[config.mk]
export PLATFORM = asap7
export DESIGN_NAME = pwm_decoder_flat
export DESIGN_NICKNAME = d
export VERILOG_FILES = /design/src/rtl/pwm_decoder_if.sv /design/src/rtl/pwm_decoder.sv /design/src/flat_wrapper.sv
export SDC_FILE = /design/constraint.sdc
export NUM_CORES = 1
export LEC_CHECK = 0
export ABC_AREA = 0
export BUFFER_PORTS_ARGS = -buffer_cell BUFx2_ASAP7_75t_R
export CORE_ASPECT_RATIO = 0.6
export CORE_MARGIN = 1
export CORE_UTILIZATION = 58
export CORNER = WC
export DETAILED_ROUTE_END_ITERATION = 8
export PLACE_DENSITY = 0.78
export SETUP_SLACK_MARGIN = 2.0
export SLEW_MARGIN = 40
export SYNTH_ARGS = -nofsm -noshare
export SYNTH_HDL_FRONTEND = slang
export SYNTH_SLANG_ARGS = --single-unit
[constraint.sdc]
# times in ps, capacitances in fF
create_clock -name clk -period 1890 [get_ports clk]
set_input_delay 94.5 -clock clk [delete_from_list [all_inputs] [get_ports clk]]
set_output_delay 94.5 -clock clk [all_outputs]
set_load 0.5 [all_outputs]
[src/rtl/pwm_decoder_if.sv]
// PWM decoder signal bundle: raw PWM input plus decoded results.
// master = PWM source / result consumer, slave = the decoder.
interface pwm_decoder_if #(
  parameter int CNT_W = 28
);
  logic             pwm_in;
  logic [3:0]       duty;
  logic [CNT_W-1:0] high_cnt;
  logic [CNT_W-1:0] period_cnt;
  logic             valid;
  logic             stuck;

  modport master (output pwm_in, input duty, high_cnt, period_cnt, valid, stuck);
  modport slave  (input pwm_in, output duty, high_cnt, period_cnt, valid, stuck);
endinterface

[src/rtl/pwm_decoder.sv]
// PWM decoder: measures period and high time of pwm_in between rising edges,
// reports duty in sixteenths via a 6-cycle restoring divider, and flags a
// stuck input after TIMEOUT_CYCLES without a rising edge.
// Optional macro PWM_DECODER_GLITCH_FILTER_EN: 4-cycle hold filter on the
// synchronized input (rejects pulses of 3 cycles or less).
module pwm_decoder #(
  parameter int CNT_W          = 28,
  parameter int TIMEOUT_CYCLES = 150_000_000
) (
  input logic         clk,
  input logic         rst,
  pwm_decoder_if.slave bus
);
  localparam int unsigned TW = $clog2(TIMEOUT_CYCLES + 1);
  localparam logic [TW-1:0] TO_MAX = TW'(TIMEOUT_CYCLES);
  localparam logic [TW-1:0] TO_PRE = TW'(TIMEOUT_CYCLES - 1);

  typedef enum logic [1:0] {WAIT_EDGE, MEASURE, DIVIDE} state_t;

  state_t           state_q, state_d;
  logic             sync1, sync2, s_in, prev, rise;
  logic [CNT_W-1:0] period_ctr, high_ctr;
  logic [TW-1:0]    to_ctr;
  logic             timeout_hit, latch, finish, fire;
  logic [CNT_W:0]   rem, rem_next;
  logic             q_bit;
  logic [5:0]       quo;
  logic [2:0]       step;
  logic [6:0]       q_half;
  logic [3:0]       duty_calc;
  logic [3:0]       duty_q;
  logic [CNT_W-1:0] high_q, period_q;
  logic             valid_q, stuck_q;

  // Two-flop synchronizer and previous-level register for edge detect
  always_ff @(posedge clk) begin
    if (rst) begin
      sync1 <= 1'b0;
      sync2 <= 1'b0;
      prev  <= 1'b0;
    end else begin
      sync1 <= bus.pwm_in;
      sync2 <= sync1;
      prev  <= s_in;
    end
  end

`ifdef PWM_DECODER_GLITCH_FILTER_EN
  logic [2:0] hist;
  logic       filt_q;

  // Level changes only once the current and three previous samples agree
  always_comb begin
    s_in = filt_q;
    if (sync2 && (&hist))
      s_in = 1'b1;
    else if (!sync2 && !(|hist))
      s_in = 1'b0;
  end

  // Filter history and held level
  always_ff @(posedge clk) begin
    if (rst) begin
      hist   <= '0;
      filt_q <= 1'b0;
    end else begin
      hist   <= {hist[1:0], sync2};
      filt_q <= s_in;
    end
  end
`else
  // Unfiltered: decode directly from the synchronizer output
  always_comb s_in = sync2;
`endif

  assign rise        = s_in & ~prev;
  assign timeout_hit = !rise && (to_ctr == TO_PRE);

  // Period/high counters restart on every rising edge and saturate
  always_ff @(posedge clk) begin
    if (rst) begin
      period_ctr <= '0;
      high_ctr   <= '0;
      to_ctr     <= '0;
    end else begin
      if (rise) begin
        period_ctr <= CNT_W'(1);
        high_ctr   <= CNT_W'(1);
        to_ctr     <= '0;
      end else begin
        if (period_ctr != '1) period_ctr <= period_ctr + CNT_W'(1);
        if (s_in && high_ctr != '1) high_ctr <= high_ctr + CNT_W'(1);
        if (to_ctr != TO_MAX) to_ctr <= to_ctr + TW'(1);
      end
    end
  end

  // FSM state register
  always_ff @(posedge clk) begin
    if (rst) state_q <= WAIT_EDGE;
    else     state_q <= state_d;
  end

  // Next state and control strobes; timeout overrides everything but a rise
  always_comb begin
    state_d = state_q;
    latch   = 1'b0;
    finish  = 1'b0;
    fire    = 1'b0;
    case (state_q)
      WAIT_EDGE: if (rise) state_d = MEASURE;
      MEASURE: begin
        if (rise) begin
          latch   = 1'b1;
          state_d = DIVIDE;
        end
      end
      DIVIDE: begin
        if (step == 3'd6) begin
          finish  = 1'b1;
          state_d = MEASURE;
        end
      end
      default: state_d = WAIT_EDGE;
    endcase
    if (timeout_hit) begin
      fire    = 1'b1;
      finish  = 1'b0;
      state_d = WAIT_EDGE;
    end
  end

  // One restoring step: first step compares high_cnt itself (integer bit),
  // later steps work on the doubled remainder (fractional bits)
  always_comb begin
    q_bit    = (rem >= {1'b0, period_q});
    rem_next = q_bit ? (rem - {1'b0, period_q}) : rem;
    q_half   = ({1'b0, quo} + 7'd1) >> 1;
    duty_calc = (q_half > 7'd15) ? 4'd15 : q_half[3:0];
  end

  // Result latching, divider datapath and output registers
  always_ff @(posedge clk) begin
    if (rst) begin
      rem      <= '0;
      quo      <= '0;
      step     <= '0;
      duty_q   <= '0;
      high_q   <= '0;
      period_q <= '0;
      valid_q  <= 1'b0;
      stuck_q  <= 1'b0;
    end else begin
      valid_q <= 1'b0;
      if (latch) begin
        period_q <= period_ctr;
        high_q   <= high_ctr;
        rem      <= {1'b0, high_ctr};
        quo      <= '0;
        step     <= '0;
      end else if (state_q == DIVIDE && step != 3'd6) begin
        rem  <= rem_next << 1;
        quo  <= {quo[4:0], q_bit};
        step <= step + 3'd1;
      end
      if (finish) begin
        duty_q  <= duty_calc;
        valid_q <= 1'b1;
        stuck_q <= 1'b0;
      end
      if (fire) begin
        duty_q   <= s_in ? 4'd15 : 4'd0;
        high_q   <= '0;
        period_q <= '0;
        valid_q  <= 1'b1;
        stuck_q  <= 1'b1;
      end
    end
  end

  assign bus.duty       = duty_q;
  assign bus.high_cnt   = high_q;
  assign bus.period_cnt = period_q;
  assign bus.valid      = valid_q;
  assign bus.stuck      = stuck_q;
endmodule

[src/flat_wrapper.sv]
// flat-port wrapper written by rule: the top's interface ports become plain ports
module pwm_decoder_flat 
#(
  parameter int CNT_W          = 28,
  parameter int TIMEOUT_CYCLES = 150_000_000
)
  (clk, rst, bus_pwm_in, bus_duty, bus_high_cnt, bus_period_cnt, bus_valid, bus_stuck);
  pwm_decoder_if #(.CNT_W(CNT_W)) bus_i ();
  input logic clk;
  input logic rst;
  input wire logic [$bits(bus_i.pwm_in)-1:0] bus_pwm_in;
  output wire logic [$bits(bus_i.duty)-1:0] bus_duty;
  output wire logic [$bits(bus_i.high_cnt)-1:0] bus_high_cnt;
  output wire logic [$bits(bus_i.period_cnt)-1:0] bus_period_cnt;
  output wire logic [$bits(bus_i.valid)-1:0] bus_valid;
  output wire logic [$bits(bus_i.stuck)-1:0] bus_stuck;
  assign bus_i.pwm_in = bus_pwm_in;
  assign bus_duty = bus_i.duty;
  assign bus_high_cnt = bus_i.high_cnt;
  assign bus_period_cnt = bus_i.period_cnt;
  assign bus_valid = bus_i.valid;
  assign bus_stuck = bus_i.stuck;
  pwm_decoder #(.CNT_W(CNT_W), .TIMEOUT_CYCLES(TIMEOUT_CYCLES)) u_core (.clk(clk), .rst(rst), .bus(bus_i));
endmodule
Word level (Yosys, flattened, before mapping)
Cells that the tools add are included.

word-level totals
  input bits = 3
  output and inout port bits = 62
  logic and storage cells = 78
  register bits after elaboration = 189

cells by class
  bitwise gates (word level) = 2
  reductions and logical operators = 14
  eq/ne operators = 11
  $lt $le $gt $ge = 2
  mux-type cells = 25
  add/sub/neg operators = 6

operator list
  cell                                                 count
  adder 28 x 1 -> 28 bit, second input constant        3
  2-to-1 mux 28 bit                                    3
  != test 28 bit, second input constant                3
  greater-or-equal comparator 29 x 28 -> 1 bit         1
  equality test 28 bit, second input constant          1
  subtractor 28 bit                                    1
  2-to-1 mux 4 bit                                     4
  2-to-1 mux 1 bit                                     14
  nonzero test 2 bit                                   4
  OR reduction 2 bit                                   4
  adder 6 x 1 -> 7 bit, second input constant          1
  > comparator 6 x 4 -> 1 bit, second input constant   1
  2-to-1 mux 2 bit                                     3
  != test 2 x 1 -> 1 bit, second input constant        3
  one-hot mux 2 bit (3 select lines)                   1
  adder 3 x 1 -> 3 bit, second input constant          1
  equality test 3 bit, second input constant           1
  logical AND 1 bit                                    3
  != test 3 bit, second input constant                 1
  AND reduction 3 bit                                  1
  equality test 2 x 1 -> 1 bit, second input constant  1
  equality test 2 bit, second input constant           1
  logical NOT 2 bit                                    1
  AND 1 bit                                            1
  other kinds (2)                                      2

Longest topological paths before layout
Gate-level depths: netlist of the first run.

  word-level depth = 7
  gate-level depth with buffers = 12

Worst setup path after synthesis of the first run
OpenSTA, ideal clock, no wires.

  path kind = register to register
  start = reg u_core.to_ctr[1]
  end = reg u_core.to_ctr[27]
  setup time = 29.2 ps
  path slack = 1139.8 ps
  arrival = 721.1 ps
  cell stages (with the launch flop) = 10
  buffers on the path = 0
  data required time = 1860.8 ps
  path through = DFFHQNx1 > OR5x2 > OR4x2 > OR5x2 > OR5x2 > OR4x2 > OR3x1 > OR2x2 > OAI21x1 > AND3x2

on the way
  cells in the longest elaborated chain, start to end = 1
  elaborated cells between the ends (all ways) = 2
  classes of those cells = add/sub: 1; eq/ne: 1

ends and longest elaborated chain
  item                                                      line               source
  from (decl)                                               pwm_decoder.sv:23  logic [TW-1:0] to_ctr;
  from (signal assigned)                                    pwm_decoder.sv:93  if (to_ctr != TO_MAX) to_ctr <= to_ctr + TW'(1);
  adder 28 x 1 -> 28 bit or != test 28 bit (tied branches)  pwm_decoder.sv:93

Several ways; a longest one is shown, not always the timed one.
A chain may end at the register's enable or synchronous reset.

Worst setup path in the final report of the first run
Same ends and word-level chain as after synthesis.

==> results of run 1 <==
==> registers in the layout (all words and copies together) (netlist names) <==
register,count
u_core.bus.duty,4
u_core.bus.high_cnt,28
u_core.bus.period_cnt,28
u_core.bus.stuck,1
u_core.bus.valid,1
u_core.high_ctr,28
u_core.period_ctr,28
u_core.prev,1
u_core.quo,6
u_core.rem,29
u_core.s_in,1
u_core.state_q,2
u_core.step,3
u_core.sync1,1
u_core.to_ctr,28
==> cells in the final DEF (no fill, tap or decap), types with 4 or more instances in the layout <==
cell,synthesis,routed
NAND3x1,7,7
XNOR2x2,62,62
BUFx16f,0,16
OR4x1,18,18
NAND2x1,128,128
OA211x2,76,76
NOR3x1,4,4
XOR2x2,6,6
OA21x2,32,32
AO21x1,38,38
BUFx2,126,68
BUFx6f,0,4
OAI22x1,16,16
OA31x2,11,11
AO221x1,6,6
OA22x2,12,12
AND4x1,11,11
OAI21x1,28,28
AO211x2,4,4
AND3x1,99,99
BUFx3,0,10
OR3x1,62,62
AND2x2,76,76
MAJx2,5,5
AOI21x1,29,29
DFFHQNx1,189,189
OR2x2,46,46
AO32x1,9,9
BUFx4f,0,4
INVx1,125,125
OR5x1,7,7
AO31x2,9,9
AO22x1,13,13
NOR2x1,14,14
==> per-layer routing <==
metal,global-route usage,wire [microns],up-vias,part of all wire
M7,0,0,-,0
M6,0,0,0,0
M2,0.292,1370,6119,0.43
M3,0.193,1420,711,0.44
M1,-,-,4355,-
M5,0.0204,50,0,0.016
M4,0.0266,342,77,0.11
==> cells in the mapped netlist, types with 32 or more instances <==
cell | n | area [sq um]
DFFHQNx1 | 189 | 55.1
NAND2x1 | 128 | 11.2
BUFx2 | 126 | 9.19
INVx1 | 125 | 5.47
AND3x1 | 99 | 8.66
AND2x2 | 76 | 6.65
OA211x2 | 76 | 8.86
OR3x1 | 62 | 5.42
XNOR2x2 | 62 | 9.94
OR2x2 | 46 | 4.02
AO21x1 | 38 | 3.32
OA21x2 | 32 | 3.27
==> power by group through the flow <==
stage / registers [W] / clock network, W / logic, W
after floorplan: 0.0000990 / 0 / 0.0000248
after global placement: 0.0000992 / 0 / 0.0000263
after detailed placement: 0.0000992 / 0 / 0.0000274
after CTS: 0.0000963 / 0.000101 / 0.0000275
after global routing: 0.0000962 / 0.000105 / 0.0000288
final: 0.0000962 / 0.000101 / 0.0000276
==> layout make-up <==
class / count / area [sq um] / area share
timing repair buffer: 86 / 7.10 / 0.0414
sequential: 189 / 55.1 / 0.321
clock buffer: 25 / 6.82 / 0.0398
multi-input combinational: 852 / 93.2 / 0.543
tap: 94 / 2.74 / 0.0160
inverter: 125 / 5.47 / 0.0319
clock inverter: 7 / 1.11 / 0.00646
==> per-stage QoR <==
stage | instance area (sq um) | hold WS, ps
CTS | 171 | 8.87
global route | 172 | 6.16
detailed placement | 163 | 72.8
global placement | 162 | 72.5
finish | 172 | 10.3
floorplan | 163 | 71.7
==> worst paths after layout <==
kind                         start           endpoint  slack, ps  depth (start not counted)
setup / recovery  u_core.to_ctr[1]  u_core.to_ctr[27]       1105                          9
hold reg to reg       u_core.sync1        u_core.s_in         74                          1
setup reg to reg  u_core.to_ctr[1]  u_core.to_ctr[27]       1105                          9
hold / removal          bus_pwm_in       u_core.sync1         10                          2
==> cells by family (layout without fill, tap and decap cells) <==
logic type,Yosys count,count (layout),synth area share
DFF,189,189,0.338
and+or+nand+nor,483,483,0.270
AOI/OAI and AO/OA,294,294,0.229
buffers and inverters,251,243,0.0899
xor gates and xnor gates,69,69,0.0680
adders and majority gates,6,6,0.00528
==> impl_metrics.ini, run 1 <==
[worst_setup_path]
required_ps = 1979
cp_top_family = simple AND/OR/NAND/NOR gates
setup.worst_path.class = reg2reg
critPathMaxStageDelay_ps = 104
cpMostUsedCell = OR5x2
end_kind = flip-flop
cp_max_fo = 5
path_cells = OR5x2, OR4x2, OR5x2, OR5x2, OR4x2, OR3x1, OR2x2, OAI21x1, AND3x2
crit_slowest_cell = OR5x2
startpoint_type = flip-flop
arrival_ps = 874
cp_num_buf_inv = 0

[logic_synthesis]
synth_async_sr_flop_share = 0
avgSynthCellArea_sq_um = 0.126
dominantRegCellSynth = DFFHQNx1
yosys_warnings = 1
syn_area_sq_um = 163
synth-seq-area-share = 0.338
synthDistinctLibCells = 44
syn_inst = 1292
syn_nets = 1296
synth-seq-cells = 189

[cells_and_area]
drive_gt1_frac = 0.365
fillerInstances = 1314
diodes = 0
layout.nets = 1275
final_util = 0.626
fin_cells = 1378
area_growth_pct = 5.27

[route]
routed_wl_mm = 3.18
drc = 0
avgRoutedWirePerCell_microns = 2.31
via_per_inst = 8.17
firstDrtPassIters = 4
via_count = 11300
drtIter0Drc = 293
postRouteAntennaNets = 0

[floorplan]
ioPinCount = 65
die-area_sq_um = 354
start_util = 0.595
die_x_microns = 23.6
die_y_microns = 15.0
core-area_sq_um = 274
placementRows = 47

[pwr]
ir_worst_vdd_mv = 0.866
combPwrFrac = 0.123
seqPwrFrac = 0.428
p_sw_frac = 0.239
leakagePower_nw = 2540
p_switching_w = 0.0000536
pwr-share-clk = 0.449
finalPower_w = 0.000225
internal-power_w = 0.000169
p_per_area_mw_per_mm2 = 1310

[clocking]
cts_tree = built
cts.sinks = 189
postCtsSetupBuffers = 0
cts_buffer_depth = 2
cts_resized = 0
root_buffer = BUFx8
cts_htree_levels = 4
cts_hold_buf = 0
cts_buffers = 17
clk_latency_ps = 117
clk_pin_slew_worst_paths_ps = 23

[timing]
worst_slack_ps = 1105
hold_viol = 0
fin_crit_ps = 785
rsz0062_at_grt = no
finalMaxSlewViolations = 0
tightest_slew_ps = 177
finalSetupViolCount = 0
fmaxAchievable_mhz = 1270
min_period_over_period = 0.415
maxSlewHeadroom = 0.446
clock_skew_ps = 10.3
finalSetupTns_ps = 0

[global_route]
grt_max_degree = 56
grt_usage = 0.109
grt_first_pass_wirelength_mm = 5.00
grt_pass1_vias = 9765
overflow = 0

[placement]
port_buffers = 64
gp_congestion = 0.601
dp_cells = 1344
pre_cts_ws_ps = 1117
place_hpwl_mm = 2.42

[min_path]
worstHoldPathType = in2reg

[run_status]
outcome = completed

[flow_run]
maxCapViolations = 0
Power figures use the tool's default switching activity.
==> run 2, diff against run 1 <==
- clock period: 1890 -> 780 ps (I/O delays scaled with it)
==> run 2 against run 1 <==
Effect of this change:
- fmax is 4.0% higher
- sequential power is 140% higher
- first-iteration DRC count is 15% higher
- clock-buffer cell count is 1 lower
- cell count is 1.3% higher
- critical path type unchanged
- largest cell class unchanged
==> impl_metrics.ini, run 2 (synthesis gave the netlist of run 1 again) <==
[pwr]
seqPwrFrac = 0.405
p_sw_frac = 0.235
ir_worst_vdd_mv = 2.08
internal-power_w = 0.000435
p_per_area_mw_per_mm2 = 3280
leakagePower_nw = 2600
combPwrFrac = 0.118
pwr-share-clk = 0.477
p_switching_w = 0.000134

[global_route]
gr-usage-m2 = 0.283
overflow = 0
grt_usage = 0.108
grt_use_m4 = 0.0333
grt_first_pass_wirelength_mm = 4.98
grt_max_degree = 60
grt.m3_usage = 0.193
grt_pass1_vias = 9928
busiest_layer = M2

[clocking]
clk_pin_slew_worst_paths_ps = 21
root_buffer = BUFx8
postCtsSetupBuffers = 0
cts_tree = built
cts_buffer_depth = 2
cts_htree_levels = 4
cts_resized = 0
cts_buffers = 17
clk_latency_ps = 123
cts_hold_buf = 3
cts.sinks = 189

[floorplan]
die_x_microns = 23.6
placementRows = 47
ioPinCount = 65
die_y_microns = 15.0
die-area_sq_um = 354
core-area_sq_um = 274
start_util = 0.595

[timing]
hold_viol = 0
finalSetupViolCount = 0
tightest_slew_ps = 180
min_period_over_period = 0.967
fin_crit_ps = 755
maxSlewHeadroom = 0.437
finalMaxSlewViolations = 0
fmaxAchievable_mhz = 1330
clock_skew_ps = 18.4
rsz0062_at_grt = no
finalSetupTns_ps = 0

[worst_setup_path]
arrival_ps = 847
end_kind = flip-flop
crit_slowest_cell = OR5x2
startpoint_type = flip-flop
path_cells = OR5x2, OR4x2, OR5x2, OR5x2, OR4x2, OR3x1, OR2x2, OAI21x1, AND3x2
cp_max_fo = 5
cpMostUsedCell = OR5x2
critPathMaxStageDelay_ps = 106
cp_top_family = simple AND/OR/NAND/NOR gates
required_ps = 872
setup.worst_path.class = reg2reg
cp_num_buf_inv = 0

[route]
via_per_inst = 8.11
avgRoutedWirePerCell_microns = 2.27
drtIter0Drc = 337
postRouteAntennaNets = 0
via_count = 11300
firstDrtPassIters = 4
drc = 0
routed_wl_mm = 3.16

[cells_and_area]
seq_area_sq_um = 55.1
largest_reg_flops = 29
layout.nets = 1293
drive_gt1_frac = 0.374
multi_input_area_sq_um = 93.2
area_growth_pct = 7.01
diodes = 0
final_cell_mix = DFFHQNx1 (189), NAND2x1 (128), INVx1 (125)
stdcell_area_sq_um = 174
top_register = u_core.rem
layout_commonest_cell = DFFHQNx1
fillerInstances = 1408

[min_path]
worstHoldPathType = in2reg

[run_status]
outcome = completed

[placement]
place_area_sq_um = 164
place_hpwl_mm = 2.39
gp_congestion = 0.588
port_buffers = 64

[flow_run]
maxCapViolations = 0
-- run 2: changes by cell type in the layout (fill, tap and decap cells not counted), sizes merged --
| cell | previous run | this run |
|---|---|---|
| BUF | 111 | 128 |
| INV | 130 | 131 |
-- run 2: through the flow --
| stage | std cells | total power (W) | hold slack [ps] | setup WS, ps | util |
|---|---|---|---|---|---|
| final | 1396 | 0.000572 | 8.93 | 25.4 | 0.636 |
| after global routing | 1396 | 0.000584 | 13.0 | 17.3 | 0.636 |
| after CTS | 1391 | 0.000573 | 4.71 | 32.8 | 0.633 |
| after detailed placement | 1356 | 0.000306 | 72.3 | 33.7 | 0.600 |
| after global placement | 1349 | 0.000303 | 73.0 | 41.5 | 0.596 |
| after floorplan | 1292 | 0.000296 | 48.6 | 29.8 | - |
-- run 2: path summary, 6_finish.rpt --
kind                         start                 to  slack, ps  depth (start not counted)
setup / recovery  u_core.to_ctr[3]  u_core.to_ctr[27]         25                          9
hold / removal                 rst     u_core.rem[23]          9                          3
setup reg to reg  u_core.to_ctr[3]  u_core.to_ctr[27]         25                          9
hold reg to reg       u_core.sync1        u_core.s_in         73                          1
-- run 2: worst register-to-register path: stages, from the launching register on --
cell and delay [ps]:
DFFHQNx1 93, OR5x2 106, OR4x2 85, OR5x2 91
OR5x2 93, OR4x2 83, OR3x1 60, OR2x2 51
OAI21x1 20, AND3x2 43
-- run 2: layout make-up --
| type | count | area share |
|---|---|---|
| multi-input cells | 852 | 0.535 |
| flip-flops and latches | 189 | 0.316 |
| repair buffers | 104 | 0.0511 |
| clock buffers | 24 | 0.0440 |
| inverters | 125 | 0.0313 |
| well taps | 94 | 0.0157 |
| clock inverters | 8 | 0.00744 |
-- run 2: layer usage --
layer | vias up | share of wire | routed length, microns
M6 | 0 | 0 | 0
M7 | - | 0 | 0
M5 | 0 | 0.015 | 47
M4 | 80 | 0.10 | 330
M1 | 4392 | - | -
M2 | 6234 | 0.43 | 1360
M3 | 610 | 0.45 | 1430
-- run 2: power groups by stage --
stage	sequential [W]	clock [W]	combinational, W
after global routing	0.000232	0.000282	0.0000704
after CTS	0.000232	0.000273	0.0000670
after detailed placement	0.000239	0	0.0000664
after floorplan	0.000239	0	0.0000573
after global placement	0.000239	0	0.0000636
final	0.000232	0.000273	0.0000676
==> run 3, diff against run 2 <==
- PLACE_DENSITY: 0.78 -> unset
- PLACE_DENSITY_LB_ADDON: unset -> 0.3
==> run 3 against run 2 <==
Effect of this change:
- utilization decreased by 0.61 points
- critical path depth unchanged
- die area unchanged
- clock power decreased by 8.4%
- clock skew decreased by 8.6 ps
- cell area decreased by 0.95%
- global-route usage about the same
- fmax increased by 0.11%
- setup slack improved by 0.81 ps
- clock-buffer cell count increased by 3
==> impl_metrics.ini, run 3 (synthesis gave the netlist of run 1 again) <==
[run_status]
outcome = completed

[pwr]
leakagePower_nw = 2580
p_sw_frac = 0.231
combPwrFrac = 0.119
p_switching_w = 0.000126
pwr-share-clk = 0.456
internal-power_w = 0.000418
p_per_area_mw_per_mm2 = 3170
finalPower_w = 0.000547
ir_worst_vdd_mv = 2.82
seqPwrFrac = 0.425

[worst_setup_path]
critPathMaxStageDelay_ps = 105
end_kind = flip-flop
cp_num_buf_inv = 0
startpoint_type = flip-flop
timing.rr.end = u_core.to_ctr[27]
reg2reg_from = u_core.to_ctr[3]
required_ps = 872
path_cells = OR5x2, OR4x2, OR5x2, OR5x2, OR4x2, OR3x1, OR2x2, OAI21x1, AND3x2
rrSetupSlack_ps = 26
cp_top_family = simple AND/OR/NAND/NOR gates
arrival_ps = 845
cp_max_fo = 5
reg2reg_depth = 9
cpMostUsedCell = OR5x2
crit_slowest_cell = OR5x2
setup.worst_path.class = reg2reg

[timing]
tightest_slew_ps = 187
hold_viol = 0
clock_skew_ps = 9.85
finalSetupViolCount = 0
rsz0062_at_grt = no
worst_slack_ps = 26.2
finalSetupTns_ps = 0
min_period_over_period = 0.966
fmaxAchievable_mhz = 1330
fin_crit_ps = 754
maxSlewHeadroom = 0.414
finalMaxSlewViolations = 0

[min_path]
hold_end = u_core.sync1
worstHoldPathCells = 4
min_from = bus_pwm_in
worstHoldPathType = in2reg

[placement]
gp_congestion = 0.592
place_hpwl_mm = 2.39
pre_cts_ws_ps = 32.3
port_buffers = 64

[route]
firstDrtPassIters = 4
via_per_inst = 8.10
postRouteAntennaNets = 0
routed_wl_mm = 3.17
drtIter0Drc = 307
avgRoutedWirePerCell_microns = 2.28
drc = 0
via_count = 11300

[cells_and_area]
top_register = u_core.rem
layout_commonest_cell = DFFHQNx1
largest_reg_flops = 29
layout.nets = 1287
area_growth_pct = 5.99
drive_gt1_frac = 0.371
diodes = 0
final_cell_mix = DFFHQNx1 (189), NAND2x1 (128), INVx1 (125)

[floorplan]
placementRows = 47
core-area_sq_um = 274
die_x_microns = 23.6
die-area_sq_um = 354
ioPinCount = 65
start_util = 0.595
die_y_microns = 15.0

[global_route]
grt_max_degree = 60
grt_usage = 0.108
overflow = 0
grt_pass1_vias = 9850
grt_first_pass_wirelength_mm = 4.96

[clocking]
clk_latency_ps = 117
cts_htree_levels = 4
cts_buffers = 17
cts_tree = built
cts_buffer_depth = 2
root_buffer = BUFx8
clk_pin_slew_worst_paths_ps = 20
cts.sinks = 189

[flow_run]
maxCapViolations = 0
==> run 3: through the flow <==
stage	hold WS, ps	std cells	utilization	area, sq um
2_1_floorplan	48.6	1292	-	163
3_3_place_gp	73.1	1343	0.594	163
3_5_place_dp	75.8	1349	0.596	163
4_1_cts	5.43	1383	0.625	171
5_1_grt	4.56	1389	0.630	173
6_report	7.22	1389	0.630	173
==> run 3: worst register-to-register path, stage delays in order (launching register included) <==
cell and delay [ps]:
DFFHQNx1 94, OR5x2 105, OR4x2 84, OR5x2 92, OR5x2 94, OR4x2 84, OR3x1 60, OR2x2 51
OAI21x1 21, AND3x2 44
==> run 3: repair_timing <==
item                      4_1_cts  5_1_grt
setup buffers                   0        0
hold buffers                    3        0
resized for setup               0        0
hold endpoints to repair       16        0
==> run 3: worst max-delay path by stage <==
stage                                start                end  slack, ps  cells after the start
after global placement    u_core.to_ctr[3]  u_core.to_ctr[27]         42                      9
after global routing      u_core.to_ctr[3]  u_core.to_ctr[27]         10                      9
after floorplan           u_core.to_ctr[1]  u_core.to_ctr[27]         30                      9
final                     u_core.to_ctr[3]  u_core.to_ctr[27]         26                      9
after CTS                 u_core.to_ctr[3]  u_core.to_ctr[27]         30                      9
after detailed placement  u_core.to_ctr[3]  u_core.to_ctr[27]         32                      9
==> run 3: layout make-up <==
type	instances	area, sq um
clock buffers	27	7.33
clock inverters	4	0.394
fillers	1379	101
inverters	125	5.47
multi-input cells	852	93.2
flip-flops and latches	189	55.1
well taps	94	2.74
repair buffers	98	8.49
==> run 3: power groups by stage <==
stage | combinational, W | clock (W) | sequential (W)
floorplan | 0.0000573 | 0 | 0.000239
global placement | 0.0000620 | 0 | 0.000239
detailed placement | 0.0000632 | 0 | 0.000239
CTS | 0.0000635 | 0.000251 | 0.000232
global route | 0.0000678 | 0.000259 | 0.000232
finish | 0.0000651 | 0.000250 | 0.000232
==> run 3: routing by layer <==
metal  global-route usage  wire (microns)
M7                      0               0
M2                  0.280            1340
M4                 0.0305             345
M5                 0.0200              49
M6                      0               1
M3                  0.196            1430
